--- src/rtl/cpu_pkg.sv ---
// Shared types for the multi-cycle CPU controller: FSM states, instruction classes, ALU opcodes.
// Also holds the default data and program-counter widths.
package cpu_pkg;

  localparam int DATA_W_DEF = 16;
  localparam int PC_W_DEF   = 8;

  typedef enum logic [2:0] {
    S_IDLE,
    S_FETCH,
    S_DECODE,
    S_EXEC,
    S_WB,
    S_HALT
  } state_t;

  localparam logic [1:0] CLS_ALU   = 2'b00;
  localparam logic [1:0] CLS_LOADI = 2'b01;
  localparam logic [1:0] CLS_JMP   = 2'b10;
  localparam logic [1:0] CLS_HALT  = 2'b11;

  typedef enum logic [1:0] {
    ALU_ADD = 2'b00,
    ALU_SUB = 2'b01,
    ALU_AND = 2'b10,
    ALU_OR  = 2'b11
  } alu_op_t;

endpackage

--- src/rtl/cpu_regfile.sv ---
// 4-entry register file: two asynchronous read ports, one synchronous write port.
// Zero read latency; write lands on the next rising edge; no backpressure.
module cpu_regfile
  import cpu_pkg::*;
#(
  parameter int DATA_W = DATA_W_DEF
) (
  input  logic              clk,
  input  logic              rst,
  input  logic              we,
  input  logic [1:0]        waddr,
  input  logic [DATA_W-1:0] wdata,
  input  logic [1:0]        raddr_a,
  output logic [DATA_W-1:0] rdata_a,
  input  logic [1:0]        raddr_b,
  output logic [DATA_W-1:0] rdata_b
);

  logic [DATA_W-1:0] regs [4];

  always_ff @(posedge clk) begin
    if (rst) begin
      for (int i = 0; i < 4; i++) regs[i] <= '0;
    end else if (we) begin
      regs[waddr] <= wdata;
    end
  end

  assign rdata_a = regs[raddr_a];
  assign rdata_b = regs[raddr_b];

endmodule

--- src/rtl/cpu_controller.sv ---
// Multi-cycle CPU controller (FETCH/DECODE/EXEC/WB); ALU and LOADI take 4 cycles, JMP 3, no backpressure.
// Optional macro CPU_CTRL_ZERO_FLAG_EN enables the zero flag and conditional jumps.
module cpu_controller
  import cpu_pkg::*;
#(
  parameter int DATA_W = DATA_W_DEF,
  parameter int PC_W   = PC_W_DEF
) (
  input  logic              clk,
  input  logic              rst,
  input  logic              start,
  output logic [PC_W-1:0]   imem_addr,
  input  logic [15:0]       imem_rdata,
  output logic [DATA_W-1:0] alu_a,
  output logic [DATA_W-1:0] alu_b,
  output logic [1:0]        alu_op,
  input  logic [DATA_W-1:0] alu_result,
  output logic              wb_valid,
  output logic [1:0]        wb_rd,
  output logic [DATA_W-1:0] wb_data,
  output logic              busy,
  output logic              halted,
  output logic              zero_flag
);

  state_t            state, state_nx;
  logic [PC_W-1:0]   pc;
  logic [15:0]       ir;
  logic [DATA_W-1:0] result;
  logic [DATA_W-1:0] rd_a, rd_b;
  logic [1:0]        cls;
  logic              we;
  logic              jmp_take;

  assign cls = ir[15:14];

  cpu_regfile #(.DATA_W(DATA_W)) u_regfile (
    .clk     (clk),
    .rst     (rst),
    .we      (we),
    .waddr   (ir[11:10]),
    .wdata   (result),
    .raddr_a (ir[9:8]),
    .rdata_a (rd_a),
    .raddr_b (ir[7:6]),
    .rdata_b (rd_b)
  );

`ifdef CPU_CTRL_ZERO_FLAG_EN
  logic zf;

  always_ff @(posedge clk) begin
    if (rst) begin
      zf <= 1'b0;
    end else if (state == S_WB && cls == CLS_ALU) begin
      zf <= (result == '0);
    end
  end

  assign zero_flag = zf;
  assign jmp_take  = !ir[13] || zf;
`else
  assign zero_flag = 1'b0;
  assign jmp_take  = 1'b1;
`endif

  always_ff @(posedge clk) begin
    if (rst) begin
      state  <= S_IDLE;
      pc     <= '0;
      ir     <= '0;
      result <= '0;
    end else begin
      state <= state_nx;
      case (state)
        S_IDLE:   if (start) pc <= '0;
        S_DECODE: ir <= imem_rdata;
        S_EXEC: begin
          case (cls)
            CLS_ALU:   result <= alu_result;
            CLS_LOADI: result <= DATA_W'(ir[7:0]);
            CLS_JMP:   pc <= jmp_take ? PC_W'(ir[7:0]) : pc + PC_W'(1);
            default: ;
          endcase
        end
        S_WB:     pc <= pc + PC_W'(1);
        default: ;
      endcase
    end
  end

  // Operands come straight from the regfile, so rd==rs sees the pre-write value.
  always_comb begin
    state_nx = state;
    alu_a    = '0;
    alu_b    = '0;
    alu_op   = '0;
    we       = 1'b0;
    case (state)
      S_IDLE:   if (start) state_nx = S_FETCH;
      S_FETCH:  state_nx = S_DECODE;
      S_DECODE: state_nx = S_EXEC;
      S_EXEC: begin
        alu_a  = rd_a;
        alu_b  = rd_b;
        alu_op = ir[13:12];
        case (cls)
          CLS_JMP:  state_nx = S_FETCH;
          CLS_HALT: state_nx = S_HALT;
          default:  state_nx = S_WB;
        endcase
      end
      S_WB: begin
        we       = 1'b1;
        state_nx = S_FETCH;
      end
      S_HALT:   state_nx = S_HALT;
      default:  state_nx = S_IDLE;
    endcase
  end

  assign imem_addr = pc;
  assign wb_valid  = (state == S_WB);
  assign wb_rd     = (state == S_WB) ? ir[11:10] : 2'b00;
  assign wb_data   = (state == S_WB) ? result : '0;
  assign busy      = (state == S_FETCH) || (state == S_DECODE) ||
                     (state == S_EXEC)  || (state == S_WB);
  assign halted    = (state == S_HALT);

endmodule

--- config.mk ---
export PLATFORM = ihp-sg13g2
export DESIGN_NAME = cpu_controller
export DESIGN_NICKNAME = d
export VERILOG_FILES = /design/src/rtl/cpu_pkg.sv /design/src/rtl/cpu_regfile.sv /design/src/rtl/cpu_controller.sv
export SDC_FILE = /design/constraint.sdc
export NUM_CORES = 1
export LEC_CHECK = 0
export ABC_AREA = 1
export BUFFER_PORTS_ARGS = -buffer_cell sg13g2_buf_2
export CORE_ASPECT_RATIO = 0.8
export CORE_MARGIN = 20
export CORE_UTILIZATION = 62
export DETAILED_ROUTE_END_ITERATION = 8
export PLACE_DENSITY = 0.88
export SETUP_SLACK_MARGIN = 0.3
export SYNTH_ARGS = -nofsm -noshare
export SYNTH_HDL_FRONTEND = slang
export SYNTH_HIERARCHICAL = 1
export SYNTH_SLANG_ARGS = --single-unit
--- constraint.sdc ---
create_clock -name clk -period 2 [get_ports clk]
set_clock_uncertainty 0.2 [all_clocks]
set_input_delay 0.4 -clock clk [delete_from_list [all_inputs] [get_ports clk]]
set_output_delay 0.4 -clock clk [all_outputs]
set_load 0.03 [all_outputs]
## Word-level counts from Yosys, hierarchy flattened

Memories as Yosys holds them, arrays and structs flattened. A register that Yosys moved wholly into a read port is not among the register bits.
Index checks and enable logic that the tools add are counted.

| cells by class | value |
|---|---|
| add/sub/neg operators | 1 |
| bitwise gates (word level) | 0 |
| shift operators | 0 |
| order comparisons | 0 |
| divide/modulo/power cells | 0 |
| mux-type cells | 25 |
| reductions and logical operators | 10 |
| $mul | 0 |
| equal/unequal tests | 10 |

Operators by type and width:

| operator | number |
|---|---|
| $mux W16 | 4 |
| $pmux W16 S2 | 1 |
| $pmux W8 S3 | 1 |
| $pmux W3 S6 | 1 |
| $mux W8 | 2 |
| $reduce_or A16 Y1 | 1 |
| $mux W2 | 7 |
| $add A8 B1 Y8 const B | 1 |
| $mux W1 | 7 |
| $eq A3 B2 Y1 const B | 2 |
| $eq A3 B3 Y1 const B | 2 |
| $pmux W3 S2 | 1 |
| $eq A2 B2 Y1 const B | 2 |
| $eq A3 B1 Y1 const B | 1 |
| $logic_not A3 Y1 | 1 |
| $logic_or A1 B1 Y1 | 3 |
| $mux W3 | 1 |
| $reduce_and A3 Y1 | 1 |
| $reduce_bool A3 Y1 | 1 |
| $eq A2 B1 Y1 const B | 1 |
| $logic_not A2 Y1 | 1 |
| $ne A2 B1 Y1 const B | 1 |
| $ne A2 B2 Y1 const B | 1 |
| $reduce_and A2 Y1 | 1 |
| $reduce_bool A2 Y1 | 1 |

| storage, ports and cells | value |
|---|---|
| logic and storage cells | 51 |
| bits in writable memories | 64 |
| bits in read-only memories | 0 |
| bits of input ports | 35 |
| flip-flop bits (word level) | 43 |
| output and inout port bits | 64 |
| memories | 1 |
| bits in latches | 0 |

Memory list:

| memory | depth | bits a word | rd ports | clocked after Yosys merged registers in | wr ports | RTL line | source |
|---|---|---|---|---|---|---|---|
| u_regfile.regs | 4 | 16 | 2 | 2 | 4 | cpu_regfile.sv:19 | `logic [DATA_W-1:0] regs [4];` |

## Logic depth before layout (Yosys ltp)

Gate-level depths: netlist (run 1).

| depth | value |
|---|---|
| word-level depth | 7 |
| mapped depth | 11 |
| mapped depth without buffers | 9 |

## Modules after synthesis

The synthesis (run 1) kept the hierarchy.

Modules (own cells, without submodules):

| module | seq. area each (um^2) | times used | area each (um^2) | cells an instance |
|---|---|---|---|---|
| cpu_regfile | 3135.3 | 1 | 6581.4 | 473 |
| cpu_controller | 2106.5 | 1 | 4307.2 | 299 |

## Least setup slack after synthesis (run 1)

Ideal clock, no wire load.

| timing | value |
|---|---|
| kind | flip-flop to output port |
| from | register state[1] |
| to | output port wb_data[10] |
| required time | 1.400 ns |
| stages on the path, launching flop included | 8 |
| buffers on the path | 2 |
| arrival | 1.040 ns |
| setup slack | 0.360 ns |
| path through | dfrbpq_1 -> inv_2 -> nand2_1 -> nor2_2 -> inv_2 -> buf_4 -> buf_4 -> nor2b_1 |

| between the ends | value |
|---|---|
| cells in the longest elaborated chain, start to end | 2 |

Ends and longest elaborated chain:

| element | RTL line | source |
|---|---|---|
| start, declared | cpu_controller.sv:26 | `state_t state, state_nx;` |
| start signal, assigned | cpu_controller.sv:74 | `state <= state_nx;` |
| $eq A3 B3 Y1 | -- |  |
| via wb_valid | cpu_controller.sv:18 | `output logic wb_valid,` |
| $mux W16 | cpu_controller.sv:125 | `assign wb_data = (state == S_WB) ? result : '0;` |
| end, declared | cpu_controller.sv:20 | `output logic [DATA_W-1:0] wb_data,` |

The timed path passes the listed nets, and every way through them passes these cells.

==> flow_summary.yaml, run 1 <==
outcome:
  outcome: "finished, violations left"
  violations: "max-fanout violations"
clock_tree:
  cts_num_sinks: 107
  clk_path_buf_depth: 2
  clk_latency_ns: 0.30
  cts_max_level: 4
  cts_tree: "built"
  cts_root_buffer: "buf_8"
  cts_buffers: 17
  clk_pin_slew_ns: 0.03
timing:
  tightest_slew_ns: 0.258
  min_period_over_period_pct: 95.9
  finalSetupTns_ns: 0
  slew_headroom_pct: 89.7
  setup_viol: 0
  fin_crit_ns: 1.92
  hold_violations: 0
  drv_fanout: 1
  rsz0062_at_grt: "yes"
  setup_ws_ns: 0.0817
  timing.fmax_mhz: 521
  fin_hold_ws_ns: 0.0862
  maxSlewViolCount: 0
cells_and_area:
  ff_latch_area_mm2: 0.00525
  syn2layout_area_growth_pct: 38.8
  finalNetCount: 1096
  fin_util_pct: 90.2
  layout_common_cells: "nand2_1 (208), tiehi (107), dfrbpq_1 (101), buf_2 (89), a21oi_1 (82)"
  drive_gt1_share_pct: 24.4
  n_antenna_cell: 0
  n_fill_cell: 450
  final_common_cell: "nand2_1"
  multi_input_area_mm2: 0.00509
logic_synthesis:
  netlist_area_mm2: 0.0109
  seq_area_frac_synth_pct: 48.1
  yosysWarnings: 4
  ys_types: 26
  synth_cells: 772
  syn_avg_cell_area_um2: 14.1
  synth_seq_cells: 107
drt:
  dr_wl_metal4_um: 6260
  wire_per_inst_um: 34.8
  wl_metal2_um: 15700
  routed_wl_um: 37100
  ant_nets: 0
  first_pass_iters: 5
  vias: 7560
  wl_metal3_um: 14800
  vias_per_cell: 7.11
  drc_errors: 0
  drt_iter0_markers: 1025
placement:
  hpwl_um: 20500
  place.gp.congestion: 0.563
  pre_cts_slack_ns: 0.265
  io_buffers: 97
global_routing:
  grt_pass1_vias: 6488
  antenna_found_initial: 0
  grt_pass1_wl_um: 45800
  grt_use_total_pct: 13.2
  grt_max_degree: 17
  grt_overflow: 0
die:
  fp-row-count: 30
  taps: 0
  core_area_mm2: 0.0168
  die_h_um: 159
  dieArea_mm2: 0.0298
  die_w_um: 188
  boundaryPins: 99
  initial_utilization_pct: 65.0
worst_setup_path:
  start_kind: "register"
  worstSetupPathType: "reg2out"
  arrival_ns: 1.32
  setup.worst_path.end_class: "output port"
  worst-path-max-fanout: 8
  critPathRequiredTime_ns: 1.40
pwr:
  max-vdd-ir-drop_uv: 16800
  power.density_mw_per_mm2: 393
  leakage_nw: 258
job:
  drv_cap: 0
hold_path:
  hp-class: "in2reg"
[per-stage QoR]
step                      total power [mW]  instances  area, µm²
after global routing                  6.03       1064      15100
final                                 5.93       1064      15100
after global placement                3.66       1010      12700
after CTS                             5.66       1051      14200
after floorplan                       3.50        877      11700
after detailed placement              3.69       1010      12700
[critical path, stage by stage, from the launching register on]
cell,delay [ns]
dfrbpq_2,0.24
inv_4,0.08
buf_4,0.14
nand2_1,0.07
a22oi_1,0.15
nor2b_1,0.19
buf_2,0.16
[cells in the mapped netlist (all sizes together)]
master	number	area, µm²
tiehi	2	14.5
xor2	1	14.5
o21ai	58	526
nand4	1	10.9
nand3	54	490
buf	57	557
a22oi	36	391
tielo	1	7.26
a221oi	1	14.5
nand3b	2	25.4
nor3	5	52.6
nor2b	49	445
nand2	211	1530
dfrbpq	107	5240
nor2	29	225
inv	39	259
a21oi	117	1060
nand2b	2	18.1
[cells by family after synthesis]
family / count (synthesis) / synth area share [%]
and+or+nand+nor: 353 / 25.7
AOI/OAI and AO/OA: 212 / 18.3
DFF: 107 / 48.1
buffers and inverters: 96 / 7.50
other: 3 / 0.200
xor gates and xnor gates: 1 / 0.133
[cell type report]
cell class	instances	share of cell area, %
clock inverters	5	0.180
tie cells	108	5.18
flip-flops and latches	107	34.7
inverters	39	2.03
clock buffers	17	4.96
repair buffers	222	19.2
multi-input cells	566	33.7
[registers in the layout, indices dropped and copies added, names as in the netlist]
| name | count |
|---|---|
| imem_addr | 8 |
| state | 3 |
| ir | 16 |
| u_regfile/regs | 64 |
| result | 16 |
[layer usage]
layer | global-route usage (%) | part of all wire (%) | vias to the layer above
Metal1 | - | - | 3138
Metal2 | 32.8 | 42 | 3468
Metal3 | 20.1 | 40 | 898
Metal4 | 1.48 | 17 | 56
Metal5 | 0 | 0.82 | -
[repair_timing]
item	in CTS	in global routing
resized for setup	117	117
setup buffers	19	13
endpoints found under the setup margin	89	115
pin swaps	19	23
hold buffers	0	0
[report_power, final]
group          switching (mW)  internal, mW
sequential             0.0907          3.03
clock                   0.685          1.21
combinational           0.524         0.402
[final timing paths]
check / from / endpoint / slack (ns) / cells after the start
worst min-delay path: alu_result[11] / result[11] / 0.09 / 3
worst max register to register: state[2] / u_regfile/regs[3][5] / 0.22 / 10
worst max-delay path: ir[6] / alu_b[14] / 0.08 / 6
worst min register to register: u_regfile/regs[2][7] / u_regfile/regs[2][7] / 0.12 / 2
No activity file was read; power rests on OpenSTA's default activity.
==> run 2, diff against run 1 <==
Settings changed: BUFFER_PORTS_ARGS -buffer_cell sg13g2_buf_2 to -buffer_cell sg13g2_buf_4, CTS_CLUSTER_DIAMETER set to 150.
==> run 2 against run 1 <==
Compared with the run above:
- the run still ends with max-fanout violations unresolved
- non-clock buffer count fell by 8
- highest routed layer unchanged
- hold slack lost 0.011 ns
- critical path type unchanged
- maximum frequency is 2.6% higher
- core utilization grew 0.75 points
- sequential share of layout area shrank 0.29 points
- first-iteration DRC count grew 6.4%
==> flow_summary.yaml, run 2 (same netlist as run 1, synthesis figures left out) <==
drt:
  drt_iter0_markers: 1091
  vias_per_cell: 7.28
  first_pass_iters: 4
  wire_per_inst_um: 36.5
  ant_nets: 0
  routed_wl_um: 38600
  vias: 7685
  drc_errors: 0
hold_path:
  min_from: "alu_result[8]"
  holdPathEnd: "result[8]"
  hp-class: "in2reg"
  holdPathStages: 3
global_routing:
  grtUsagemetal4_pct: 1.48
  grt_overflow: 0
  grt_use_total_pct: 13.2
  grt_util_metal2_pct: 31.6
  antenna_found_initial: 0
  busiest_layer: "Metal2"
  grt_pass1_wl_um: 45500
  grtUsagemetal3_pct: 21.0
  grt_max_degree: 17
  grt_pass1_vias: 6476
worst_setup_path:
  r2r-end: "u_regfile/regs[0][8]"
  reg2reg_slack_ns: 0.28
  worstSetupPathType: "reg2out"
  rr_worst_depth: 10
  worst_r2r_startpoint: "state[2]"
  start_kind: "register"
  slowest_delay_ns: 0.23
  cp_slowest_cell: "dfrbpq_2"
  crit_chain: "inv_4 -> buf_2 -> nand2_1 -> a22oi_1 -> nor2b_1 -> buf_4"
  critPathTopFamily: "buffers and inverters"
  arrival_ns: 1.27
  setup.worst_path.end_class: "output port"
  critPathRequiredTime_ns: 1.40
  worst-path-max-fanout: 8
  crit_buf_inv: 3
clock_tree:
  clk_pin_slew_ns: 0.03
  cts_num_sinks: 107
  cts_tree: "built"
  cts_hold_buf: 0
  clk_path_buf_depth: 2
  cts_root_buffer: "buf_8"
  cts_buffers: 17
  cts_max_level: 4
  clk_latency_ns: 0.31
placement:
  dp.cells: 1007
  place.gp.congestion: 0.571
  place_area_mm2: 0.0132
  io_buffers: 97
  hpwl_um: 20500
timing:
  fin_hold_ws_ns: 0.0747
  hold_violations: 0
  rsz0062_at_grt: "yes"
  maxSlewViolCount: 0
  finalSetupTns_ns: 0
  min_period_over_period_pct: 93.5
  slew_headroom_pct: 90.1
  setup_viol: 0
  timing.fmax_mhz: 535
  drv_fanout: 1
  fin_crit_ns: 1.87
  tightest_slew_ns: 0.249
cells_and_area:
  fin_cells: 1056
  n_fill_cell: 427
  largest_reg_flops: 64
  drive_gt1_share_pct: 26.4
  top_regs: "u_regfile/regs: 64 flops, ir: 16 flops, result: 16 flops"
  final_cell_area_mm2: 0.0152
  ff_latch_area_mm2: 0.00525
  final_common_cell: "nand2_1"
  syn2layout_area_growth_pct: 40.0
  n_antenna_cell: 0
  multi_input_area_mm2: 0.00514
  regMostFlops: "u_regfile/regs"
  finalNetCount: 1088
  layout_common_cells: "nand2_1 (199), tiehi (107), dfrbpq_1 (101), a21oi_1 (91), buf_4 (90)"
pwr:
  power.density_mw_per_mm2: 389
  leakage_nw: 255
  max-vdd-ir-drop_uv: 6820
outcome:
  outcome: "finished, violations left"
  violations: "max-fanout violations"
die:
  die_w_um: 188
  boundaryPins: 99
  taps: 0
  initial_utilization_pct: 65.0
  dieArea_mm2: 0.0298
  die_h_um: 159
  fp-row-count: 30
  core_area_mm2: 0.0168
job:
  drv_cap: 0
-- run 2: changes by cell type in the layout (fill, tap and decap cells not counted), moves of 18 or more --
cell,delta
buf_2,-58
buf_4,+71
nor2b_1,-18
nor2b_2,+18
-- run 2: tightest hold or removal path, cell delays in order --
cell and delay (ns):
buf_4 0.06, nand2_1 0.04, a21oi_1 0.05
-- run 2: metrics by stage --
step | util (%) | worst slack [ns] | power [mW]
2_1_floorplan | - | 0.360 | 3.50
3_3_place_gp | 78.6 | 0.385 | 3.69
3_5_place_dp | 78.6 | 0.301 | 3.72
4_1_cts | 86.3 | 0.250 | 5.64
5_1_grt | 90.9 | 0.102 | 6.03
6_report | 90.9 | 0.131 | 5.93
-- run 2: cell type report --
type	instances	area share (%)
Inverter	39	1.92
Timing Repair Buffer	214	19.7
Clock inverter	5	0.179
Tie cell	108	5.14
Clock buffer	17	4.92
Sequential cell	107	34.5
Multi-Input combinational cell	566	33.7
-- run 2: worst max-delay path by stage --
stage	from	end	slack (ns)	cells after the start
floorplan	state[1]	wb_data[10]	0.36	7
global placement	ir[8]	alu_a[3]	0.38	6
detailed placement	state[1]	u_regfile/regs[2][5]	0.30	11
CTS	ir[8]	alu_a[5]	0.25	6
global route	ir[6]	alu_b[9]	0.10	6
finish	ir[6]	alu_b[0]	0.13	6
-- run 2: metal layers --
layer,wire length [µm],vias to the layer above
Metal1,-,3125
Metal2,16100,3595
Metal3,15700,909
Metal4,6380,56
Metal5,363,-
-- run 2: what timing repair did --
action,4_1_cts,5_1_grt
resized for setup,90,120
setup buffers,14,13
pin swaps,10,24
endpoints found under the hold margin,0,0
setup endpoints to repair,58,106
-- run 2: report_power, final --
part / switching [mW] / internal [mW] / total [mW]
Combinational: 0.519 / 0.388 / 0.907
Sequential: 0.0937 / 3.03 / 3.12
Clock: 0.700 / 1.21 / 1.91
==> run 3, diff against run 2 <==
Settings changed: BUFFER_PORTS_ARGS -buffer_cell sg13g2_buf_4 to -buffer_cell sg13g2_buf_2, SYNTH_HIERARCHICAL 1 to unset.
==> run 3 against run 2 <==
Compared with the run above:
- the flow still finishes with violations (max-fanout violations)
- final cell count down 0.85%
- critical path depth up 11
- design area up 0.11%
- sequential share of layout area up 1.3 points
- clock power about the same
- hold slack better by 0.010 ns
- combinational power down 5.3%
- global-route usage up 0.36 points
- maximum frequency down 2.2%
- count of clock-buffer cells in the layout unchanged
- core utilization up 0.69 points
- largest cell class unchanged
- highest routed layer unchanged
==> flow_summary.yaml, run 3 <==
worst_setup_path:
  arrival_ns: 1.87
  slowest_delay_ns: 0.20
  setup.worst_path.end_class: "register"
  critPathRequiredTime_ns: 1.96
  start_kind: "register"
  worst-path-max-fanout: 6
  crit_chain: "nor2_2 -> inv_2 -> nor2_2 -> inv_4 -> buf_8 -> nor2_2 -> buf_1 -> buf_2 -> buf_2 -> buf_1 -> buf_1 -> buf_2 -> buf_8 -> buf_8 -> buf_1 -> nand3_1 -> o21ai_1"
  worstSetupPathType: "reg2reg"
  path_common_cell: "buf_1"
  cp_slowest_cell: "dfrbpq_2"
global_routing:
  grt_pass1_vias: 6220
  grt_pass1_wl_um: 44900
  grt_overflow: 0
  grt_max_degree: 17
  grt_use_total_pct: 13.5
  antenna_found_initial: 0
logic_synthesis:
  synth_flop_cell: "dfrbpq_1"
  synth_area_leader_cell: "dfrbpq_1"
  syn_avg_cell_area_um2: 14.7
  synth_cells: 733
  synth_top_cells_by_count: "o21ai_1 (170), a21oi_1 (149), dfrbpq_1 (111), inv_1 (93), nand2_1 (50)"
  synth_seq_cells: 111
  seq_area_frac_synth_pct: 50.6
  synth_top_area_share_pct: 50.6
  synth.most_common_cell: "o21ai_1"
  synth.area.top_cells: "dfrbpq_1 (51%), o21ai_1 (14%), a21oi_1 (13%)"
  yosysWarnings: 1
  ys_types: 30
  netlist_area_mm2: 0.0108
clock_tree:
  cts_tree: "built"
  cts_hold_buf: 0
  clk_latency_ns: 0.31
  clk_path_buf_depth: 2
  cts_buffers: 17
  cts_num_sinks: 111
  cts_root_buffer: "buf_8"
  cts_max_level: 4
  clk_pin_slew_ns: 0.03
die:
  dieArea_mm2: 0.0295
  fp-row-count: 30
  boundaryPins: 99
  core_area_mm2: 0.0167
  die_w_um: 187
  taps: 0
  die_h_um: 158
  initial_utilization_pct: 64.6
timing:
  min_period_over_period_pct: 95.6
  fin_crit_ns: 1.91
  rsz0062_at_grt: "yes"
  slew_headroom_pct: 85.7
  setup_viol: 0
  finalSetupTns_ns: 0
  maxSlewViolCount: 0
  tightest_slew_ns: 0.359
  fin_hold_ws_ns: 0.0852
  drv_fanout: 1
  timing.fmax_mhz: 523
  hold_violations: 0
pwr:
  power.density_mw_per_mm2: 391
  max-vdd-ir-drop_uv: 6040
  leakage_nw: 263
drt:
  drt_iter0_markers: 1155
  vias: 7613
  ant_nets: 0
  routed_wl_um: 39500
  first_pass_iters: 5
  drc_errors: 0
  wire_per_inst_um: 37.8
  vias_per_cell: 7.27
placement:
  io_buffers: 97
  place.gp.congestion: 0.588
  hpwl_um: 20200
  place_area_mm2: 0.0125
cells_and_area:
  layout_common_cells: "o21ai_1 (170), tiehi (111), dfrbpq_1 (104), a21oi_1 (102), inv_1 (89)"
  final_common_cell: "o21ai_1"
  top_regs: "u_regfile.regs: 64 flops, ir: 16 flops, result: 16 flops"
  drive_gt1_share_pct: 27.0
  fin_util_pct: 91.6
  largest_reg_flops: 64
  final_cell_area_mm2: 0.0153
  regMostFlops: "u_regfile.regs"
  finalNetCount: 1083
  n_antenna_cell: 0
  syn2layout_area_growth_pct: 41.9
hold_path:
  hp-class: "in2reg"
job:
  drv_cap: 0
outcome:
  outcome: "finished, violations left"
  violations: "max-fanout violations"
## run 3: changes by cell type after synthesis, moves of 6 or more
| cell | before | now |
|---|---|---|
| a21oi_1 | 117 | 149 |
| a22oi_1 | 36 | 4 |
| buf_4 | 9 | 3 |
| inv_1 | 31 | 93 |
| nand2_1 | 210 | 50 |
| nand2_2 | 1 | 11 |
| nand3_1 | 54 | 19 |
| nor2_1 | 25 | 41 |
| nor2b_1 | 49 | 1 |
| o21ai_1 | 58 | 170 |
## run 3: layer usage
metal | GRT usage, % | vias to the layer above | wire, µm
Metal1 | - | 3069 | -
Metal2 | 34.7 | 3489 | 16600
Metal3 | 20.0 | 958 | 15200
Metal4 | 1.83 | 97 | 7050
Metal5 | 0 | - | 644
## run 3: path summary, 6_finish.rpt
kind | startpoint | to | slack, ns | cells after the start
max | state[0] | u_regfile.regs[3][1] | 0.09 | 17
max reg2reg | state[0] | u_regfile.regs[3][1] | 0.09 | 17
min reg2reg | u_regfile.regs[1][3] | u_regfile.regs[1][3] | 0.09 | 2
min | alu_result[9] | result[9] | 0.09 | 3
## run 3: final cells by class
| class | count | area (µm²) |
|---|---|---|
| fill | 344 | 1400 |
| clock buffer | 17 | 749 |
| clock inverter | 1 | 5.44 |
| sequential | 111 | 5450 |
| multi-input combinational | 468 | 4510 |
| tie | 112 | 813 |
| inverter | 99 | 577 |
| timing repair buffer | 239 | 3160 |
## run 3: report_power, final
group	switching, mW	internal, mW
clock network	0.692	1.20
registers	0.0711	3.14
logic	0.549	0.310
total	1.31	4.65
## run 3: timing repair
| item | in CTS | in global routing |
|---|---|---|
| setup buffers | 26 | 34 |
| endpoints found under the setup margin | 52 | 79 |
| pin swaps | 13 | 35 |
| gates resized for setup | 107 | 169 |
## run 3: metrics by stage
step	setup WS [ns]	total power, mW	std cells
2_1_floorplan	0.463	3.59	843
3_3_place_gp	0.337	3.73	969
3_5_place_dp	0.309	3.76	969
4_1_cts	0.282	5.64	1013
5_1_grt	0.0389	6.05	1047
6_report	0.0887	5.97	1047
## run 3: critical path: cells and delay by family, from the launching register on
family | cells | cell delay (ns)
compound gates | 1 | 0.08
buf+inv | 12 | 0.90
flops | 1 | 0.20
simple gates | 4 | 0.38
## run 3: logic make-up (layout without fill, tap and decap cells)
group	Yosys count	after routing	share of synthesized area, %
AOI/OAI and AO/OA	325	325	27.6
xor gates and xnor gates	2	2	0.270
buffers and inverters	152	356	10.4
DFF	111	111	50.6
other	2	112	0.135
and+or+nand+nor	141	141	11.1
